This design was run with modified .lib files in place of the original ASAP7 PDK's. Gate delays, capacitances and power were changed (see the excerpt below), so these are not the results of the original ASAP7. The PDK's .lef, .gds and wire RC files are unchanged.

===== src/rtl/cc_level_sequencer_pkg.sv =====
// Shared definitions for the track sequencer: FSM state encoding, phase
// numbering (the level ROM uses the same numbering), default phase lengths
// and a helper that picks the banner phase to replay after a crash.
package cc_level_sequencer_pkg;

   typedef enum logic [1:0] {
      ST_IDLE  = 2'd0,
      ST_RUN   = 2'd1,
      ST_CRASH = 2'd2,
      ST_WIN   = 2'd3
   } seq_state_t;

   localparam logic [2:0] PH_NONE = 3'd0;
   localparam logic [2:0] PH_BN1  = 3'd1;
   localparam logic [2:0] PH_LV1  = 3'd2;
   localparam logic [2:0] PH_BN2  = 3'd3;
   localparam logic [2:0] PH_LV2  = 3'd4;
   localparam logic [2:0] PH_BN3  = 3'd5;
   localparam logic [2:0] PH_LV3  = 3'd6;

   localparam int DEF_LEN_P1     = 8;
   localparam int DEF_LEN_P2     = 10;
   localparam int DEF_LEN_P3     = 8;
   localparam int DEF_LEN_P4     = 15;
   localparam int DEF_LEN_P5     = 8;
   localparam int DEF_LEN_P6     = 20;
   localparam int DEF_CRASH_HOLD = 4;

   // Odd phases are banners and replay themselves; a level falls back to the
   // banner that precedes it.
   function automatic logic [2:0] replay_phase(input logic [2:0] cur);
      if (cur == PH_NONE)
         return PH_BN1;
      return cur[0] ? cur : cur - 3'd1;
   endfunction

endpackage


===== src/rtl/cc_level_sequencer_row_counter.sv =====
// Row counter for the current phase.
//   i_clk, i_rst_n : clock, asynchronous active-low reset
//   i_clr          : clear to 0; together with i_en it restarts at row 1
//   i_en           : advance one row (holds at the terminal count)
//   i_len          : number of rows in the current phase
//   o_count        : current row index
//   o_tc           : terminal count, last row of the phase reached
module cc_level_sequencer_row_counter (
   input  logic       i_clk,
   input  logic       i_rst_n,
   input  logic       i_clr,
   input  logic       i_en,
   input  logic [4:0] i_len,
   output logic [4:0] o_count,
   output logic       o_tc
);

   logic [4:0] r_count;

   assign o_tc    = (r_count >= i_len);
   assign o_count = r_count;

   always_ff @(posedge i_clk or negedge i_rst_n) begin
      if (!i_rst_n)
         r_count <= 5'd0;
      else if (i_clr)
         r_count <= i_en ? 5'd1 : 5'd0;
      else if (i_en && !o_tc)
         r_count <= r_count + 5'd1;
   end

endmodule


===== src/rtl/cc_level_sequencer.sv =====
// Track sequencer upstream of the level ROM. Advances a row index within a
// phase on every unpaused scroll tick and strobes RowLoad so the matrix shift
// register samples the ROM row; handles start, pause, crash-restart and win.
//   CLOCK_50 / RESET_InLow : clock, asynchronous active-low reset
//   Tick/Start/Pause/Crash : control inputs (Tick is a 1-cycle pulse)
//   Current_Out (3)        : phase index, 0 = no track
//   Progress_Out (5)       : row index, 0 = blank row
//   RowLoad/PhaseDone/Win  : registered strobes / status
//
// state    | meaning
// ST_IDLE  | after reset, waiting for Start, no track
// ST_RUN   | scrolling; unpaused ticks advance rows and phases
// ST_CRASH | frozen for CRASH_HOLD unpaused ticks, then replay the banner
// ST_WIN   | last row of phase 6 passed, Win high until Start
module cc_level_sequencer
   import cc_level_sequencer_pkg::*;
#(
   parameter int LEN_P1     = DEF_LEN_P1,
   parameter int LEN_P2     = DEF_LEN_P2,
   parameter int LEN_P3     = DEF_LEN_P3,
   parameter int LEN_P4     = DEF_LEN_P4,
   parameter int LEN_P5     = DEF_LEN_P5,
   parameter int LEN_P6     = DEF_LEN_P6,
   parameter int CRASH_HOLD = DEF_CRASH_HOLD
) (
   input  logic       CC_LEVELSEQUENCER_CLOCK_50,
   input  logic       CC_LEVELSEQUENCER_RESET_InLow,
   input  logic       CC_LEVELSEQUENCER_Tick_In,
   input  logic       CC_LEVELSEQUENCER_Start_In,
   input  logic       CC_LEVELSEQUENCER_Pause_In,
   input  logic       CC_LEVELSEQUENCER_Crash_In,
   output logic [2:0] CC_LEVELSEQUENCER_Current_Out,
   output logic [4:0] CC_LEVELSEQUENCER_Progress_Out,
   output logic       CC_LEVELSEQUENCER_RowLoad_Out,
   output logic       CC_LEVELSEQUENCER_PhaseDone_Out,
   output logic       CC_LEVELSEQUENCER_Win_Out
);

   localparam logic [3:0] HOLD_LAST = 4'(CRASH_HOLD - 1);

   seq_state_t r_state;
   logic [2:0] r_current;
   logic [3:0] r_crash_cnt;
   logic       r_row_load;
   logic       r_phase_done;
   logic       r_win;

   logic [4:0] w_len;
   logic [4:0] w_count;
   logic       w_tc;
   logic       w_cnt_clr;
   logic       w_cnt_en;
   logic       w_tick_ok;

   assign w_tick_ok = CC_LEVELSEQUENCER_Tick_In & ~CC_LEVELSEQUENCER_Pause_In;

   always_comb begin
      w_len = 5'd0;
      case (r_current)
         PH_BN1:  w_len = 5'(LEN_P1);
         PH_LV1:  w_len = 5'(LEN_P2);
         PH_BN2:  w_len = 5'(LEN_P3);
         PH_LV2:  w_len = 5'(LEN_P4);
         PH_BN3:  w_len = 5'(LEN_P5);
         PH_LV3:  w_len = 5'(LEN_P6);
         default: w_len = 5'd0;
      endcase
   end

   // Row counter control mirrors the FSM decisions below; clr+en restarts
   // the counter at row 1 when moving into the next phase.
   always_comb begin
      w_cnt_clr = 1'b0;
      w_cnt_en  = 1'b0;
      case (r_state)
         ST_IDLE, ST_WIN: w_cnt_clr = CC_LEVELSEQUENCER_Start_In;
         ST_RUN: begin
            if (CC_LEVELSEQUENCER_Crash_In) begin
               w_cnt_clr = 1'b1;
            end else if (w_tick_ok) begin
               if (!w_tc) begin
                  w_cnt_en = 1'b1;
               end else begin
                  w_cnt_clr = 1'b1;
                  w_cnt_en  = (r_current < PH_LV3);
               end
            end
         end
         ST_CRASH: w_cnt_clr = w_tick_ok && (r_crash_cnt == HOLD_LAST);
         default: ;
      endcase
   end

   cc_level_sequencer_row_counter u_row_counter (
      .i_clk   (CC_LEVELSEQUENCER_CLOCK_50),
      .i_rst_n (CC_LEVELSEQUENCER_RESET_InLow),
      .i_clr   (w_cnt_clr),
      .i_en    (w_cnt_en),
      .i_len   (w_len),
      .o_count (w_count),
      .o_tc    (w_tc)
   );

   always_ff @(posedge CC_LEVELSEQUENCER_CLOCK_50 or negedge CC_LEVELSEQUENCER_RESET_InLow) begin
      if (!CC_LEVELSEQUENCER_RESET_InLow) begin
         r_state      <= ST_IDLE;
         r_current    <= PH_NONE;
         r_crash_cnt  <= 4'd0;
         r_row_load   <= 1'b0;
         r_phase_done <= 1'b0;
         r_win        <= 1'b0;
      end else begin
         r_row_load   <= 1'b0;
         r_phase_done <= 1'b0;
         case (r_state)
            ST_IDLE, ST_WIN: begin
               if (CC_LEVELSEQUENCER_Start_In) begin
                  r_state     <= ST_RUN;
                  r_current   <= PH_BN1;
                  r_crash_cnt <= 4'd0;
                  r_win       <= 1'b0;
               end
            end
            ST_RUN: begin
               if (CC_LEVELSEQUENCER_Crash_In) begin
                  r_state     <= ST_CRASH;
                  r_crash_cnt <= 4'd0;
               end else if (w_tick_ok) begin
                  if (!w_tc) begin
                     r_row_load <= 1'b1;
                  end else if (r_current < PH_LV3) begin
                     r_current    <= r_current + 3'd1;
                     r_row_load   <= 1'b1;
                     r_phase_done <= 1'b1;
                  end else begin
                     r_state      <= ST_WIN;
                     r_current    <= PH_NONE;
                     r_phase_done <= 1'b1;
                     r_win        <= 1'b1;
                  end
               end
            end
            ST_CRASH: begin
               if (w_tick_ok) begin
                  if (r_crash_cnt == HOLD_LAST) begin
                     r_state     <= ST_RUN;
                     r_current   <= replay_phase(r_current);
                     r_crash_cnt <= 4'd0;
                  end else begin
                     r_crash_cnt <= r_crash_cnt + 4'd1;
                  end
               end
            end
            default: r_state <= ST_IDLE;
         endcase
      end
   end

   assign CC_LEVELSEQUENCER_Current_Out   = r_current;
   assign CC_LEVELSEQUENCER_Progress_Out  = w_count;
   assign CC_LEVELSEQUENCER_RowLoad_Out   = r_row_load;
   assign CC_LEVELSEQUENCER_PhaseDone_Out = r_phase_done;
   assign CC_LEVELSEQUENCER_Win_Out       = r_win;

endmodule


===== config.mk =====
export PLATFORM = asap7
export DESIGN_NAME = cc_level_sequencer
export DESIGN_NICKNAME = d
export VERILOG_FILES = /design/src/rtl/cc_level_sequencer_pkg.sv /design/src/rtl/cc_level_sequencer_row_counter.sv /design/src/rtl/cc_level_sequencer.sv
export SDC_FILE = /design/constraint.sdc
export NUM_CORES = 1
export LEC_CHECK = 0
export BUFFER_PORTS_ARGS = -buffer_cell BUFx3_ASAP7_75t_R
export CAP_MARGIN = 20
export CORE_AREA = 1.2 1.2 8.1 8.3
export CORNER = WC
export DETAILED_ROUTE_END_ITERATION = 8
export DIE_AREA = 0 0 9.3 9.5
export SYNTH_ARGS = -nofsm -noshare
export SYNTH_HDL_FRONTEND = slang
export SYNTH_SLANG_ARGS = --single-unit
export WC_NLDM_LIB_FILES = /design/modified/asap7sc7p5t_AO_RVT_SS_nldm_211120.lib /design/modified/asap7sc7p5t_INVBUF_RVT_SS_nldm_220122.lib /design/modified/asap7sc7p5t_OA_RVT_SS_nldm_211120.lib /design/modified/asap7sc7p5t_SIMPLE_RVT_SS_nldm_211120.lib /design/modified/asap7sc7p5t_SEQ_RVT_SS_nldm_220123.lib

===== constraint.sdc =====
# times in ps, capacitances in fF
create_clock -name CC_LEVELSEQUENCER_CLOCK_50 -period 340 [get_ports CC_LEVELSEQUENCER_CLOCK_50]
set_input_delay 68 -clock CC_LEVELSEQUENCER_CLOCK_50 [delete_from_list [all_inputs] [get_ports CC_LEVELSEQUENCER_CLOCK_50]]
set_output_delay 68 -clock CC_LEVELSEQUENCER_CLOCK_50 [all_outputs]
set_load 5 [all_outputs]

===== asap7_excerpts/config.mk =====
# Excerpt of asap7/config.mk
# A value set with ?= is a default, which the design's own settings replace.
export DONT_USE_CELLS          = *x1p*_ASAP7* *xp*_ASAP7*
export DONT_USE_CELLS          += SDF* ICG*
export MIN_ROUTING_LAYER       ?= M2
export MIN_CLK_ROUTING_LAYER   ?= M4
export MAX_ROUTING_LAYER       ?= M7

===== asap7_excerpts/tech.lef =====
# Excerpt of asap7/lef/asap7_tech_1x_201209.lef
LAYER M1
  TYPE ROUTING ;
  DIRECTION VERTICAL ;
  PITCH 0.036 ;
  WIDTH 0.018 ;
END M1
LAYER M2
  TYPE ROUTING ;
  DIRECTION HORIZONTAL ;
  WIDTH 0.018 ;
  PITCH 0.045 0.036 ;
END M2
LAYER M3
  TYPE ROUTING ;
  DIRECTION VERTICAL ;
  PITCH 0.036 ;
  WIDTH 0.018 ;
END M3
LAYER M4
  TYPE ROUTING ;
  DIRECTION HORIZONTAL ;
  PITCH 0.048 ;
  WIDTH 0.024 ;
END M4
LAYER M5
  TYPE ROUTING ;
  DIRECTION VERTICAL ;
  PITCH 0.048 ;
  WIDTH 0.024 ;
END M5
LAYER M6
  TYPE ROUTING ;
  DIRECTION HORIZONTAL ;
  PITCH 0.064 ;
  WIDTH 0.032 ;
END M6
LAYER M7
  TYPE ROUTING ;
  DIRECTION VERTICAL ;
  PITCH 0.064 ;
  WIDTH 0.032 ;
  TYPE ROUTING ;
  DIRECTION VERTICAL ;
END M7
# Excerpt of asap7/lef/asap7sc7p5t_28_R_1x_220121a.lef
SITE asap7sc7p5t
  CLASS CORE ;
  SIZE 0.054 BY 0.270 ;
END asap7sc7p5t

===== asap7_excerpts/setRC.tcl =====
# Excerpt of asap7/setRC.tcl
# kohm/um and fF/um, for estimates until the routed wires are extracted.
set_layer_rc -layer M2 -resistance 4.62311E-02 -capacitance 1.84542E-01
set_layer_rc -layer M3 -resistance 3.63251E-02 -capacitance 1.53955E-01
set_layer_rc -layer M4 -resistance 2.03083E-02 -capacitance 1.89434E-01
set_layer_rc -layer M5 -resistance 1.93005E-02 -capacitance 1.71593E-01
set_layer_rc -layer M6 -resistance 1.18619E-02 -capacitance 1.76146E-01
set_layer_rc -layer M7 -resistance 1.25311E-02 -capacitance 1.47030E-01
set_wire_rc -signal -resistance 3.23151E-02 -capacitance 1.73323E-01
set_wire_rc -clock -resistance 5.13971E-02 -capacitance 1.44549E-01

===== asap7_excerpts/modified/cells.lib =====
/* Modified .lib (not the original ASAP7 values) */
/* An excerpt, not the whole library; the values are the modified ones that the flow read. It holds,
   for a selection of cell families, the type with the most total area after synthesis of the first
   run. Some cells of the worst setup path after layout of the first run are included. Delay tables
   are given for some arcs of that path, cut to the rows and columns near its slews and loads. Where
   several tables fit an arc's edges, the slowest sets its delay; tables that set no delay on this
   path are left out. Further tables are examples, with their first few index points only. Units and
   nominal conditions, the same in each file, are given once. Everything else is left out. */
/* /design/modified/asap7sc7p5t_AO_RVT_SS_nldm_211120.lib (modified) */
library (asap7sc7p5t_AO_RVT_SS_nldm_211120) {
  delay_model : table_lookup;
  capacitive_load_unit (1,ff);
  leakage_power_unit : "1pW";
  time_unit : "1ps";
  voltage_unit : "1V";
  nom_voltage : 0.63;
  lu_table_template (delay_template_7x7_x1) {
    variable_1 : input_net_transition;
    variable_2 : total_output_net_capacitance;
  }
  power_lut_template (power_template_7x7_x1) {
    variable_1 : input_transition_time;
    variable_2 : total_output_net_capacitance;
  }
  cell (AOI21x1_ASAP7_75t_R) {
    area : 0.11664;
    leakage_power () {
      value : 1175.7;
    }
    pin (Y) {
      direction : output;
      function : "(!A1 * !B) + (!A2 * !B)";
      timing () {
        related_pin : "B";
        timing_sense : negative_unate;
        timing_type : combinational;
        when : "(A1 * !A2)";
        cell_rise (delay_template_7x7_x1) {
          index_1 ("5, 10, 20");
          index_2 ("0.36, 0.72, 1.44");
          values ( \
            "7.63698, 9.0876, 11.9137", \
            "8.42046, 9.89124, 12.7433", \
            "10.2398, 11.6875, 14.5141" \
          );
        }
      }
      internal_power () {
        related_pin : "B";
        when : "(!A1 * !A2)";
        rise_power (power_template_7x7_x1) {
          index_1 ("5, 10, 20");
          index_2 ("0.36, 0.72");
          values ( \
            "0.198645, 0.201078", \
            "0.195222, 0.196512", \
            "0.191271, 0.192541" \
          );
        }
      }
    }
    pin (A1) {
      direction : input;
      capacitance : 0.916211;
    }
    pin (A2) {
      direction : input;
      capacitance : 0.787963;
    }
    pin (B) {
      direction : input;
      capacitance : 0.949051;
    }
  }
}
/* /design/modified/asap7sc7p5t_INVBUF_RVT_SS_nldm_220122.lib (modified) */
library (asap7sc7p5t_INVBUF_RVT_SS_nldm_211120) {
  lu_table_template (delay_template_7x7_x1) {
    variable_1 : input_net_transition;
    variable_2 : total_output_net_capacitance;
  }
  cell (BUFx12f_ASAP7_75t_R) {
    area : 0.26244;
    leakage_power () {
      value : 8599.7;
    }
    pin (Y) {
      direction : output;
      function : "A";
    }
    pin (A) {
      direction : input;
      capacitance : 2.19755;
    }
  }
  cell (BUFx6f_ASAP7_75t_R) {
    area : 0.1458;
    pin (Y) {
      direction : output;
      function : "A";
      timing () {
        related_pin : "A";
        timing_sense : positive_unate;
        timing_type : combinational;
        cell_fall (delay_template_7x7_x1) {
          index_1 ("40, 80");
          index_2 ("2.88, 5.76");
          values ( \
            "35.3319, 38.7052", \
            "45.3625, 48.9895" \
          );
        }
      }
    }
    pin (A) {
      direction : input;
      capacitance : 1.13043;
    }
  }
  cell (INVx1_ASAP7_75t_R) {
    area : 0.04374;
    leakage_power () {
      value : 339.436;
    }
    pin (Y) {
      direction : output;
      function : "!A";
      timing () {
        related_pin : "A";
        timing_sense : negative_unate;
        timing_type : combinational;
        cell_rise (delay_template_7x7_x1) {
          index_1 ("5, 10");
          index_2 ("0.72, 1.44");
          values ( \
            "8.74371, 12.8685", \
            "10.3008, 14.4541" \
          );
        }
      }
    }
    pin (A) {
      direction : input;
      capacitance : 0.428287;
    }
  }
}
/* /design/modified/asap7sc7p5t_OA_RVT_SS_nldm_211120.lib (modified) */
library (asap7sc7p5t_OA_RVT_SS_nldm_211120) {
  lu_table_template (delay_template_7x7_x1) {
    variable_1 : input_net_transition;
    variable_2 : total_output_net_capacitance;
  }
  cell (OA211x2_ASAP7_75t_R) {
    area : 0.11664;
    pin (Y) {
      direction : output;
      function : "(A1 * B * C) + (A2 * B * C)";
      timing () {
        related_pin : "B";
        timing_sense : positive_unate;
        timing_type : combinational;
        when : "(A1 * A2 * C)";
        cell_fall (delay_template_7x7_x1) {
          index_1 ("20, 40");
          index_2 ("1.44, 2.88");
          values ( \
            "50.6629, 56.1389", \
            "56.8444, 62.3167" \
          );
        }
      }
    }
    pin (A1) {
      direction : input;
      capacitance : 0.407266;
    }
    pin (A2) {
      direction : input;
      capacitance : 0.433263;
    }
    pin (B) {
      direction : input;
      capacitance : 0.328448;
    }
    pin (C) {
      direction : input;
      capacitance : 0.33764;
    }
  }
  cell (OA31x2_ASAP7_75t_R) {
    area : 0.2187;
    pin (Y) {
      direction : output;
      function : "(A1 * B1) + (A2 * B1) + (A3 * B1)";
      timing () {
        related_pin : "B1";
        timing_sense : positive_unate;
        timing_type : combinational;
        when : "(A1 * !A2 * !A3)";
        cell_fall (delay_template_7x7_x1) {
          index_1 ("10, 20, 40");
          index_2 ("1.44, 2.88, 5.76");
          values ( \
            "37.1086, 42.546, 51.0523", \
            "40.2042, 45.6418, 54.1448", \
            "46.8929, 52.3192, 60.8202" \
          );
        }
      }
    }
    pin (A1) {
      direction : input;
      capacitance : 0.739035;
    }
    pin (A2) {
      direction : input;
      capacitance : 0.742868;
    }
    pin (A3) {
      direction : input;
      capacitance : 0.903681;
    }
    pin (B1) {
      direction : input;
      capacitance : 0.419542;
    }
  }
  cell (OAI21x1_ASAP7_75t_R) {
    area : 0.11664;
    leakage_power () {
      value : 1126.43;
    }
    pin (Y) {
      direction : output;
      function : "(!A1 * !A2) + (!B)";
    }
    pin (A1) {
      direction : input;
      capacitance : 0.925416;
    }
    pin (A2) {
      direction : input;
      capacitance : 0.78693;
    }
    pin (B) {
      direction : input;
      capacitance : 1.0508;
    }
  }
}
/* /design/modified/asap7sc7p5t_SIMPLE_RVT_SS_nldm_211120.lib (modified) */
library (asap7sc7p5t_SIMPLE_RVT_SS_nldm_211120) {
  lu_table_template (delay_template_7x7_x1) {
    variable_1 : input_net_transition;
    variable_2 : total_output_net_capacitance;
  }
  power_lut_template (power_template_7x7_x1) {
    variable_1 : input_transition_time;
    variable_2 : total_output_net_capacitance;
  }
  cell (AND2x2_ASAP7_75t_R) {
    area : 0.08748;
    leakage_power () {
      value : 1174.4;
    }
    pin (Y) {
      direction : output;
      function : "(A * B)";
      timing () {
        related_pin : "A";
        timing_sense : positive_unate;
        timing_type : combinational;
        cell_rise (delay_template_7x7_x1) {
          index_1 ("5, 10");
          index_2 ("1.44, 2.88, 5.76");
          values ( \
            "17.5656, 21.0877, 27.2912", \
            "18.4508, 21.9711, 28.1789" \
          );
        }
      }
      internal_power () {
        related_pin : "B";
        rise_power (power_template_7x7_x1) {
          index_1 ("5, 10, 20");
          index_2 ("1.44, 2.88");
          values ( \
            "0.20966, 0.218796", \
            "0.207096, 0.215626", \
            "0.201734, 0.209635" \
          );
        }
      }
    }
    pin (A) {
      direction : input;
      capacitance : 0.402746;
    }
    pin (B) {
      direction : input;
      capacitance : 0.441349;
    }
  }
  cell (NAND2x1_ASAP7_75t_R) {
    area : 0.08748;
    leakage_power () {
      value : 948.507;
    }
    pin (Y) {
      direction : output;
      function : "(!A) + (!B)";
      timing () {
        related_pin : "A";
        timing_sense : negative_unate;
        timing_type : combinational;
        cell_rise (delay_template_7x7_x1) {
          index_1 ("5, 10, 20");
          index_2 ("0.72, 1.44, 2.88");
          values ( \
            "15.851, 20.8772, 30.7176", \
            "17.5921, 22.6614, 32.5428", \
            "21.3383, 26.3768, 36.2585" \
          );
        }
      }
    }
    pin (A) {
      direction : input;
      capacitance : 0.758417;
    }
    pin (B) {
      direction : input;
      capacitance : 0.758044;
    }
  }
  cell (NOR2x1_ASAP7_75t_R) {
    area : 0.08748;
    leakage_power () {
      value : 743.892;
    }
    pin (Y) {
      direction : output;
      function : "(!A * !B)";
      timing () {
        related_pin : "A";
        timing_sense : negative_unate;
        timing_type : combinational;
        cell_rise (delay_template_7x7_x1) {
          index_1 ("5, 10");
          index_2 ("0.72, 1.44");
          values ( \
            "10.3191, 13.7602", \
            "11.5268, 14.9934" \
          );
        }
      }
    }
    pin (A) {
      direction : input;
      capacitance : 0.977813;
    }
    pin (B) {
      direction : input;
      capacitance : 0.99388;
    }
  }
  cell (OR3x1_ASAP7_75t_R) {
    area : 0.08748;
    leakage_power () {
      value : 721.044;
    }
    pin (Y) {
      direction : output;
      function : "(A) + (B) + (C)";
      timing () {
        related_pin : "B";
        timing_sense : positive_unate;
        timing_type : combinational;
        cell_fall (delay_template_7x7_x1) {
          index_1 ("10, 20");
          index_2 ("0.72, 1.44");
          values ( \
            "40.4714, 45.5998", \
            "42.426, 47.5596" \
          );
        }
      }
    }
    pin (A) {
      direction : input;
      capacitance : 0.516228;
    }
    pin (B) {
      direction : input;
      capacitance : 0.480249;
    }
    pin (C) {
      direction : input;
      capacitance : 0.480739;
    }
  }
  cell (TIEHIx1_ASAP7_75t_R) {
    area : 0.04374;
    leakage_power () {
      value : 0.530404;
    }
    pin (H) {
      direction : output;
      function : "1";
    }
  }
  cell (XNOR2x1_ASAP7_75t_R) {
    area : 0.17496;
    leakage_power () {
      value : 2226.83;
    }
    pin (Y) {
      direction : output;
      function : "(A * B) + (!A * !B)";
      timing () {
        related_pin : "A";
        timing_sense : positive_unate;
        timing_type : combinational;
        when : "B";
        cell_rise (delay_template_7x7_x1) {
          index_1 ("5, 10");
          index_2 ("0.72, 1.44");
          values ( \
            "26.3225, 29.4942", \
            "27.6606, 30.7586" \
          );
        }
      }
    }
    pin (A) {
      direction : input;
      capacitance : 1.01696;
    }
    pin (B) {
      direction : input;
      capacitance : 1.0234;
    }
  }
}
/* /design/modified/asap7sc7p5t_SEQ_RVT_SS_nldm_220123.lib (modified) */
library (asap7sc7p5t_SEQ_RVT_SS_nldm_220123) {
  lu_table_template (delay_template_7x7) {
    variable_1 : input_net_transition;
    variable_2 : total_output_net_capacitance;
  }
  power_lut_template (passive_power_template_7x1) {
    variable_1 : input_transition_time;
  }
  cell (DFFASRHQNx1_ASAP7_75t_R) {
    area : 0.37908;
    leakage_power () {
      value : 2843.12;
    }
    pin (QN) {
      direction : output;
      function : "IQN";
      timing () {
        related_pin : "CLK";
        timing_sense : non_unate;
        timing_type : rising_edge;
        cell_fall (delay_template_7x7) {
          index_1 ("40, 80");
          index_2 ("0.72, 1.44");
          values ( \
            "98.3514, 108.262", \
            "110.028, 119.977" \
          );
        }
      }
    }
    pin (CLK) {
      direction : input;
      capacitance : 0.399263;
      internal_power () {
        when : "(!D * !RESETN * !SETN * !QN)";
        rise_power (passive_power_template_7x1) {
          index_1 ("5, 10, 20");
          values ( \
            "0.222881, 0.221231, 0.218616" \
          );
        }
      }
    }
    pin (D) {
      direction : input;
      capacitance : 0.485586;
    }
    pin (RESETN) {
      direction : input;
      capacitance : 0.647703;
    }
    pin (SETN) {
      direction : input;
      capacitance : 0.944297;
    }
    ff (IQN,IQNN) {
      clear : "!SETN";
      clocked_on : "CLK";
      next_state : "!D";
      preset : "!RESETN";
    }
  }
}

Results with the modified .lib:
---- Word level (Yosys, flattened, before mapping) ----
Cells that the tools add are included.
storage, ports and cells
  bits in registers ....................... 17
  bits of input ports ..................... 6
  output and inout bits ................... 11
  word-level logic and storage cells ...... 105
cells by class
  add/subtract/negate cells ............... 4
  $lt $le $gt $ge ......................... 2
  equal/unequal tests ..................... 22
  muxes and demuxes ....................... 53
  bitwise logic cells ..................... 2
  reduce and logical (&&, ||, !) cells .... 14
operators with widths
  cell                 count
  $mux 3               10
  $mux 1               24
  $pmux 5 s4           1
  $reduce_and 6->1     3
  $mux 4               4
  $mux 2               7
  $ne 2x2->1 const B   7
  $pmux 4 s3           1
  $mux 5               2
  $eq 3x3->1 const B   3
  $ne 3x3->1 const B   3
  $pmux 3 s3           1
  $reduce_and 7->1     1
  $eq 3x2->1 const B   2
  $pmux 2 s3           1
  $add 5x1->5 const B  1
  $ge 5x5->1           1
  $add 4x1->4 const B  1
  $eq 2x2->1 const B   2
  $eq 4x2->1 const B   1
  $reduce_bool 2->1    2
  $add 3x1->3 const B  1
  $eq 3x1->1 const B   1
  $logic_not 3->1      1
  other kinds (15)     16

---- Longest topological paths before layout ----
Gate-level depths: netlist of the first run.
  depth after elaboration ................. 11
  mapped depth ............................ 8
  mapped depth without buffers ............ 6

---- Hierarchy ----
A second synthesis of the first run with hierarchy kept.
second synthesis, totals
  cell total of the unflattened synthesis .. 144
  area, all modules ....................... 19.041 sq um
by module, submodules not included
  module                          instances  cells an instance  area each (sq um)  seq. area each (sq um)
  cc_level_sequencer              1          102                12.932             4.549
  cc_level_sequencer_row_counter  1          42                 6.109              1.895

---- Worst setup path before layout of the first run ----
No wires, ideal clock.
  kind .................................... reg2reg
  start point ............................. register r_state[1]
  end point ............................... register r_current[1], in the netlist CC_LEVELSEQUENCER_Current_Out[1]
  setup time .............................. 35.8 ps
  arrival ................................. 341.8 ps
  required time ........................... 304.2 ps
  setup slack ............................. -37.5 ps
  stages on the path, launching flop included .. 7
  buffers on the path ..................... 1
  clock period less this slack ............ 377.5 ps
  path through ............................ DFFASRHQNx1 > BUFx12f > OR3x1 > OA31x2 > OA211x2 > OA211x2 > AOI21x1
between the ends
  cells in the longest elaborated chain, start to end .. 4
  elaborated cells on any way between the ends .. 14
  classes of those cells .................. eq/ne (10); mux (1); reduce/logical (3)
ends and longest elaborated chain
  element                                               line                       text
  start: declaration                                    cc_level_sequencer.sv:41   seq_state_t r_state;
  start signal: assignment                              cc_level_sequencer.sv:106  r_state <= ST_IDLE;
  start signal: assignment                              cc_level_sequencer.sv:118  r_state <= ST_RUN;
  start signal: assignment                              cc_level_sequencer.sv:126  r_state <= ST_CRASH;
  $eq 2x2->1 / $logic_not 2->1 (equally long branches)  cc_level_sequencer.sv:115  case (r_state)
  $reduce_or 2->1                                       cc_level_sequencer.sv:115
  $ne 2x2->1 (no line)                                  -
  $reduce_and 7->1 (no line)                            -
  end signal: assignment                                cc_level_sequencer.sv:132  r_current <= r_current + 3'd1;
  end signal: assignment                                cc_level_sequencer.sv:147  r_current <= replay_phase(r_current);
  end: declaration                                      cc_level_sequencer.sv:42   logic [2:0] r_current;
Several ways; a longest one is shown, not always the timed one.
A chain may end at the register's enable or synchronous reset.

---- Final worst setup path of the first run ----
  start point ............................. register r_state[1]
  end point ............................... register r_current[2], in the netlist CC_LEVELSEQUENCER_Current_Out[2]
Same word-level chain as after synthesis.

---- The excerpt's cells in the synthesized netlist of the first run ----
instances and area
  cell                           count  area of all instances (sq um)
  DFFASRHQNx1                    17     6.444
  AND2x2                         11     0.962
  AOI21x1                        7      0.816
  OR3x1                          9      0.787
  INVx1                          15     0.656
  NAND2x1                        6      0.525
  OAI21x1                        4      0.467
  NOR2x1                         5      0.437
  OA211x2                        3      0.350
  BUFx12f                        1      0.262
  OA31x2                         1      0.219
  XNOR2x1                        1      0.175
  BUFx6f                         1      0.146
  TIEHIx1                        1      0.044
  types not in the excerpt (23)  56     5.788
  all cells                      138    18.079

---- Worst setup path after layout of the first run, arc by arc ----
Loads are pin plus wire capacitance. Wire resistance can move a delay away from a plain table lookup.
launch
  kind .................................... reg2reg
  clock arrival at the launching flip-flop .. 63.3 ps
arcs
  cell         arc        edges         input wire delay (ps)  slew at the input (ps)  load capacitance (fF)  cell delay (ps)
  DFFASRHQNx1  CLK to QN  rise to fall  0.0                    44.9                    1.20                   106.4
  BUFx6f       A to Y     fall to fall  0.1                    43.6                    5.43                   38.9
  OR3x1        B to Y     fall to fall  0.7                    17.6                    0.57                   40.9
  OA31x2       B1 to Y    fall to fall  0.0                    17.1                    2.03                   41.5
  OA211x2      B to Y     fall to fall  0.2                    20.9                    2.42                   54.6
  OA211x2      B to Y     fall to fall  0.2                    26.0                    1.15                   51.4
  AOI21x1      B to Y     fall to rise  0.1                    19.8                    0.54                   10.9
end of the path
  arrival ................................. 409.3 ps
  required time ........................... 376.9 ps
  setup slack ............................. -32.4 ps

Results with the modified .lib:
==> summary.md, run 1 <==
| Metric | Value |
|---|---|
| Gate Count Post-Synth | 138 |
| Tmin final | 372 ps |
| Worst Path Arrival | 409 ps |
| Setup crit start kind | flip-flop |
| Ports | 17 |
| Die ar. | 88.4 µm² |
| Synth top area cells | DFFASRHQNx1 36%, AND2x2 5.3%, AND3x1 4.8% |
| Cell Area, Synth | 18.1 µm² |
| Sequential share of the synthesized area | 35.6% |
| Port Buf Inserts | 16 |
| GR Layer Usage M3 | 12.4% |
| Global Route M4 Usage | 1.60% |
| FF+latch area | 6.44 µm² |
| Initial Util | 39.1% |
| Clock Latency Late Sink | 63 ps |
| Status | finished, violations left |
| Reg-to-reg setup timing slack | -32 ps |
| DRT iter0 DRCs | 17 |
| H-tree levels | 1 |
| Worst r2r src | r_state[1] |
| Vias in the first global route | 1457 |
| Avg Vias per Cell | 5.78 |
| Post-synth cell types | 37 |
| Nature of the critical path endpoint | flip-flop |
| Synth top area share | 35.6% |
| Area of the multi-input gates | 10.1 µm² |
| Async SR Flop Fraction | 100% |
| CP startpoint | r_state[1] |
| Top_reg_cell synth | DFFASRHQNx1 |
| VDD IR max | 2.94 mV |
| Total power | 360 µW |
| Post-synth top area cell | DFFASRHQNx1 |
| Final WL | 401 µm |
| Post-route clock period utilization | 110% |
| Rows | 25 |
| Pin count of the biggest net entering global routing | 18 |
| Static Leakage | 218 nW |
| Critical path class | reg2reg |
| Dpl hpwl | 320 µm |
| Setup repair after global routing missed its margin | yes |
| Clock Pin Slew Worst Setup and Hold Paths | 45 ps |
| Hold WS | 16.3 ps |
| M2 usage | 12.7% |
| Final Hold Fails | 0 |
| Total of max-cap violations | 0 |
| Die Width | 9.30 µm |
| Final instance area | 26.1 µm² |
| CTS Buf Count | 3 |
| Total negative setup slack | -225 ps |
| Clk sink count | 17 |
| Routed wire per std cell | 1.50 µm |
| Power density over the cells | 13800 nW/µm² |
| Die height | 9.50 µm |
| Non-Filler Instances | 267 |
| Most frequent cells in the layout | 33 x BUFx2, 24 x BUFx3, 17 x DFFASRHQNx1, 17 x TIEHIx1, 14 x INVx1 |
| Share of layout cells above drive strength 1 | 47.5% |
| Via count | 1542 |
| Slew at the pin closest to its max-slew limit | 77.6 ps |
| Final WS setup | -32.4 ps |
| DRT Pass-1 Iters | 2 |
| Layout fillers | 268 |
| FMAX | 2690 MHz |
| Slew Limit Fails | 0 |
| Diode count | 0 |
| Post-synthesis register bit count | 17 |
| Core area | 46.3 µm² |
| CTS root buffer | BUFx2 |
| Syn avg cell area | 0.131 µm² |
| First-pass GRT wire length | 662 µm |
| Final Skew | 4.98 ps |
| Synth-to-Final Area Change | 44.1% |
| Slew headroom | 75.7% |
| Final core area utilization | 56.3% |
| DP Area | 23.9 µm² |
| HP Class | in2async |
| Residual DRC | 0 |
| Busiest grt layer | M2 |
| Routability Congestion | 0.489 |
| Yosys warns | 1 |
| Final setup vio count | 13 |
| Setup WS pre-CTS | -30.2 ps |
| Most common cell after layout, fill and taps aside | BUFx2 |
| Worst Path Required | 377 ps |
| Worst-path fanout max | 5 |
| CTS max path bufs | 2 |
| GRT overflow | 0 |
| Total track usage | 5.78% |
| CTS tree | done |
| Violated checks | setup timing |
| Nets | 224 |
| Placed cell count | 252 |
| Detail Route Antenna Nets | 0 |
cell families after synthesis:
logic type             count (synthesis)  share of synthesized area (%)
flip-flops                            17                           35.6
other                                  1                          0.242
AO/OA/AOI/OAI                         36                           23.3
buffers and inverters                 24                           8.87
AND/OR/NAND/NOR                       58                           30.1
XOR/XNOR                               2                           1.85
per-layer routing:
layer	wire (µm)	vias up
M6	0	0
M7	0	-
M3	206	63
M2	158	849
M4	29	10
M1	-	620
M5	7	0
critical path, cell delays in order, from the launching register on:
cell	delay [ps]
DFFASRHQNx1	106
BUFx6f	39
OR3x1	41
OA31x2	42
OA211x2	55
OA211x2	51
AOI21x1	11
registers in the layout (all words and copies together), names as in the netlist:
name	flops
CC_LEVELSEQUENCER_Current_Out	3
r_crash_cnt	4
CC_LEVELSEQUENCER_Win_Out	1
r_state	2
CC_LEVELSEQUENCER_PhaseDone_Out	1
CC_LEVELSEQUENCER_RowLoad_Out	1
u_row_counter.o_count	5
final timing paths:
kind | end | cells past startpoint
min in group CC_LEVELSEQUENCER_CLOCK_50 | CC_LEVELSEQUENCER_Win_Out | 3
max in group asynchronous | CC_LEVELSEQUENCER_PhaseDone_Out | 2
worst max register to register | CC_LEVELSEQUENCER_Current_Out[2] | 6
worst min-delay path | u_row_counter.o_count[3] | 2
worst max-delay path | CC_LEVELSEQUENCER_Current_Out[2] | 6
worst min register to register | CC_LEVELSEQUENCER_Win_Out | 1
layout make-up:
class	count	share of cell area (%)
Inverter	20	4.20
Tap cell	50	5.60
Sequential cell	17	24.7
Timing Repair Buffer	63	22.8
Clock buffer	3	0.839
Clock inverter	1	0.168
Multi-Input combinational cell	96	38.8
Tie cell	17	2.85
power by group:
group          switching (mW)  leakage [nW]  internal (mW)  total (mW)
combinational           0.118           191          0.157       0.276
clock                  0.0140          2.32        0.00886      0.0229
sequential            0.00881          24.8         0.0524      0.0613
total                   0.141           218          0.219       0.360
Yosys cell counts (2+ instances only):
master	count
DFFASRHQNx1	17
AOI22x1	2
AND2x2	11
AO21x1	8
AND3x1	10
NOR2x1	5
OA21x2	4
OAI21x1	4
NAND2x1	6
OR2x2	3
AND4x1	6
INVx2	4
OR3x1	9
AOI21x1	7
INVx1	15
OR4x1	3
OA211x2	3
OA22x2	2
what timing repair did:
action                     4_1_cts  5_1_grt
setup endpoints to repair       17       18
hold buffers                     1        0
pin swaps                        5        3
hold endpoints to repair        17        0
resized for setup               22        9
setup buffers                    6        4
Power figures use the tool's default switching activity.
==> run 2: changes to the inputs <==
--- a/config.mk
+++ b/config.mk
@@ -7,10 +7,13 @@
 export LEC_CHECK = 0
 export BUFFER_PORTS_ARGS = -buffer_cell BUFx3_ASAP7_75t_R
 export CAP_MARGIN = 20
+export CELL_PAD_IN_SITES_DETAIL_PLACEMENT = 1
+export CELL_PAD_IN_SITES_GLOBAL_PLACEMENT = 2
 export CORE_AREA = 1.2 1.2 8.1 8.3
 export CORNER = WC
 export DETAILED_ROUTE_END_ITERATION = 8
 export DIE_AREA = 0 0 9.3 9.5
+export PLACE_DENSITY_LB_ADDON = 0.1
 export SYNTH_ARGS = -nofsm -noshare
 export SYNTH_HDL_FRONTEND = slang
 export SYNTH_SLANG_ARGS = --single-unit
==> constraint.sdc (replaced) <==
# times in ps, capacitances in fF
create_clock -name CC_LEVELSEQUENCER_CLOCK_50 -period 460 [get_ports CC_LEVELSEQUENCER_CLOCK_50]
set_input_delay 92 -clock CC_LEVELSEQUENCER_CLOCK_50 [delete_from_list [all_inputs] [get_ports CC_LEVELSEQUENCER_CLOCK_50]]
set_output_delay 92 -clock CC_LEVELSEQUENCER_CLOCK_50 [all_outputs]
set_load 5 [all_outputs]
Results with the modified .lib:
==> summary.md, run 2 (synthesis results as in run 1) <==
| Metric | Value |
|---|---|
| Tmin final | 427 ps (+54.9 ps) |
| Worst Path Arrival | 465 ps (+56 ps) |
| Status | finished clean |
| Internal power | 107 µW (-51%) |
| Post-CTS Setup Bufs | 0 (-6) |
| Flop pwr share | 26.8% (+9.8 points) |
| Total track usage | 5.58% (-0.21 points) |
| Buf+Inv Stages, Crit Path | 1 (unchanged) |
| Total negative setup slack | 0 ps (+225 ps) |
| DP Area | 21.2 µm² (-11%) |
| Hold WS | 17.3 ps (+1.02 ps) |
| Initial Util | 39.1% (unchanged) |
| Post-CTS Resized | 0 (-100%) |
| Critical path class | reg2reg |
| Routability Congestion | 0.488 (-0.33%) |
| Worst path depth | 6 (unchanged) |
| Clk sink count | 17 (unchanged) |
| Clock Pin Slew Worst Setup and Hold Paths | 46 ps (about the same) |
| Setup crit start kind | flip-flop |
| Most frequent cells in the layout | 17 x DFFASRHQNx1, 17 x TIEHIx1, 16 x INVx1, 16 x BUFx3, 11 x AND2x2 |
| Core area | 46.3 µm² (unchanged) |
| Clock Latency Late Sink | 65 ps (about the same) |
| Avg Vias per Cell | 6.00 (+4.0%) |
| Final WL | 375 µm (-6.5%) |
| Switching share of power | 45.5% (+6.4 points) |
| Residual DRC | 0 (unchanged) |
| FMAX | 2340 MHz (-13%) |
| Diode count | 0 (unchanged) |
| Area of the multi-input gates | 9.99 µm² (-1.2%) |
| Via count | 1333 (-14%) |
| Slew Limit Fails | 0 (unchanged) |
| Final core area utilization | 46.4% (-9.9 points) |
| Detail Route Antenna Nets | 0 (unchanged) |
| Nets | 179 (-20%) |
| DRT Pass-1 Iters | 2 (unchanged) |
| Sw Pwr | 89.8 µW (-36%) |
| Routed wire per std cell | 1.69 µm (+12%) |
| CTS Buf Count | 3 (unchanged) |
| CTS root buffer | BUFx2 |
| GRT overflow | 0 (unchanged) |
| Delay-heaviest family, CP | simple AND/OR/NAND/NOR gates |
| Post-route clock period utilization | 92.9% (-17 points) |
| Nature of the critical path endpoint | flip-flop |
| Vias in the first global route | 1319 (-9.5%) |
| Layout fillers | 322 (+20%) |
| Slowest stage delay, CP | 160 ps (+53 ps) |
| First-pass GRT wire length | 625 µm (-5.6%) |
| Worst-path fanout max | 10 (+5) |
| Comb pwr share | 64.5% (-12 points) |
| CTS tree | done |
| Crit path max-delay cell type | DFFASRHQNx1 |
| Max FFs per register | 5 (unchanged) |
| DRT iter0 DRCs | 18 (+1) |
| Die height | 9.50 µm (unchanged) |
| Pin count of the biggest net entering global routing | 18 (unchanged) |
| Dpl hpwl | 305 µm (-4.9%) |
| CTS Hold Bufs | 0 (-1) |
| H-tree levels | 1 (unchanged) |
| Slew headroom | 53.0% (-23 points) |
| Worst r2r path cells | 6 (unchanged) |
| Total power | 197 µW (-45%) |
| Final setup vio count | 0 (-13) |
| Ports | 17 (unchanged) |
| Cell breakdown of the critical path | INVx8 > OR5x1 > AO21x2 > OR4x1 > NAND2x1 > AND3x2 |
| CTS max path bufs | 2 (unchanged) |
| Total of max-cap violations | 0 (unchanged) |
| Clock network fraction of total power | 8.7% (+2.3 points) |
| Share of layout cells above drive strength 1 | 32.0% (-15 points) |
| Slew at the pin closest to its max-slew limit | 150 ps (+72.7 ps) |
| Final Hold Fails | 0 (unchanged) |
| Die Width | 9.30 µm (unchanged) |
| VDD IR max | 2.03 mV (-31%) |
| Die ar. | 88.4 µm² (unchanged) |
| FF+latch area | 6.44 µm² (unchanged) |
| Static Leakage | 144 nW (-34%) |
| Port Buf Inserts | 16 (unchanged) |
| Power density over the cells | 9190 nW/µm² (-33%) |
| Final Skew | 5.25 ps (+0.268 ps) |
| Worst Path Required | 498 ps (+121 ps) |
| Setup repair after global routing missed its margin | no |
| Final instance area | 21.5 µm² (-18%) |
| Synth-to-Final Area Change | 18.8% |
| Rows | 25 (unchanged) |
| HP Class | in2async |
-- run 2: cell types whose count changed in the layout (fill, tap and decap cells not counted) --
cell / previous run / this run
BUFx6f: 6 / 0
INVx3: 2 / 0
INVx1: 14 / 16
BUFx12f: 3 / 0
BUFx3: 24 / 16
AND3x1: 9 / 10
AND3x4: 1 / 0
BUFx2: 33 / 5
-- run 2: metal layers --
| metal | track usage (%) | vias to the layer above | wire, µm |
|---|---|---|---|
| M1 | - | 530 | - |
| M2 | 12.2 | 748 | 160 |
| M3 | 11.4 | 43 | 182 |
| M4 | 1.60 | 12 | 20 |
| M5 | 1.65 | 0 | 12 |
| M6 | 0 | 0 | 0 |
| M7 | 0 | - | 0 |
-- run 2: through the flow --
| step | worst slack [ps] | std cells |
|---|---|---|
| floorplan | 82.5 | 154 |
| global route | 22.7 | 222 |
| finish | 32.7 | 222 |
| CTS | 32.3 | 222 |
| detailed placement | 41.2 | 218 |
| global placement | 54.4 | 218 |
-- run 2: power groups by stage --
stage               Combinational (mW)  Clock (mW)  Sequential, mW
global route                     0.135      0.0187          0.0541
finish                           0.127      0.0172          0.0529
CTS                              0.128      0.0177          0.0529
global placement                 0.128           0          0.0536
floorplan                        0.120           0          0.0471
detailed placement               0.128           0          0.0539
-- run 2: final cells by class --
cell class              instances  area share (%)
clock buffers                   3            1.02
clock inverters                 1           0.204
inverters                      20            4.82
multi-input cells              96            46.5
flip-flops and latches         17            30.0
well taps                      50            6.79
tie cells                      17            3.46
repair buffers                 18            7.20
-- run 2: worst reg2reg max path, stage delays in order, from the launching register on --
cell and delay [ps]:
DFFASRHQNx1 160, INVx8 28, OR5x1 73, AO21x2 30, OR4x1 61, NAND2x1 22, AND3x2 28
-- run 2: path summary, 6_finish.rpt --
check                                                             from                   endpoint  slack (ps)
max in group asynchronous                CC_LEVELSEQUENCER_RESET_InLow  CC_LEVELSEQUENCER_Win_Out         415
min in group CC_LEVELSEQUENCER_CLOCK_50     CC_LEVELSEQUENCER_Start_In  CC_LEVELSEQUENCER_Win_Out          46
worst min-delay path                     CC_LEVELSEQUENCER_RESET_InLow   u_row_counter.o_count[1]          17
worst min register to register               CC_LEVELSEQUENCER_Win_Out  CC_LEVELSEQUENCER_Win_Out          75
worst max-delay path                                        r_state[1]   u_row_counter.o_count[2]          33
worst max register to register                              r_state[1]   u_row_counter.o_count[2]          33
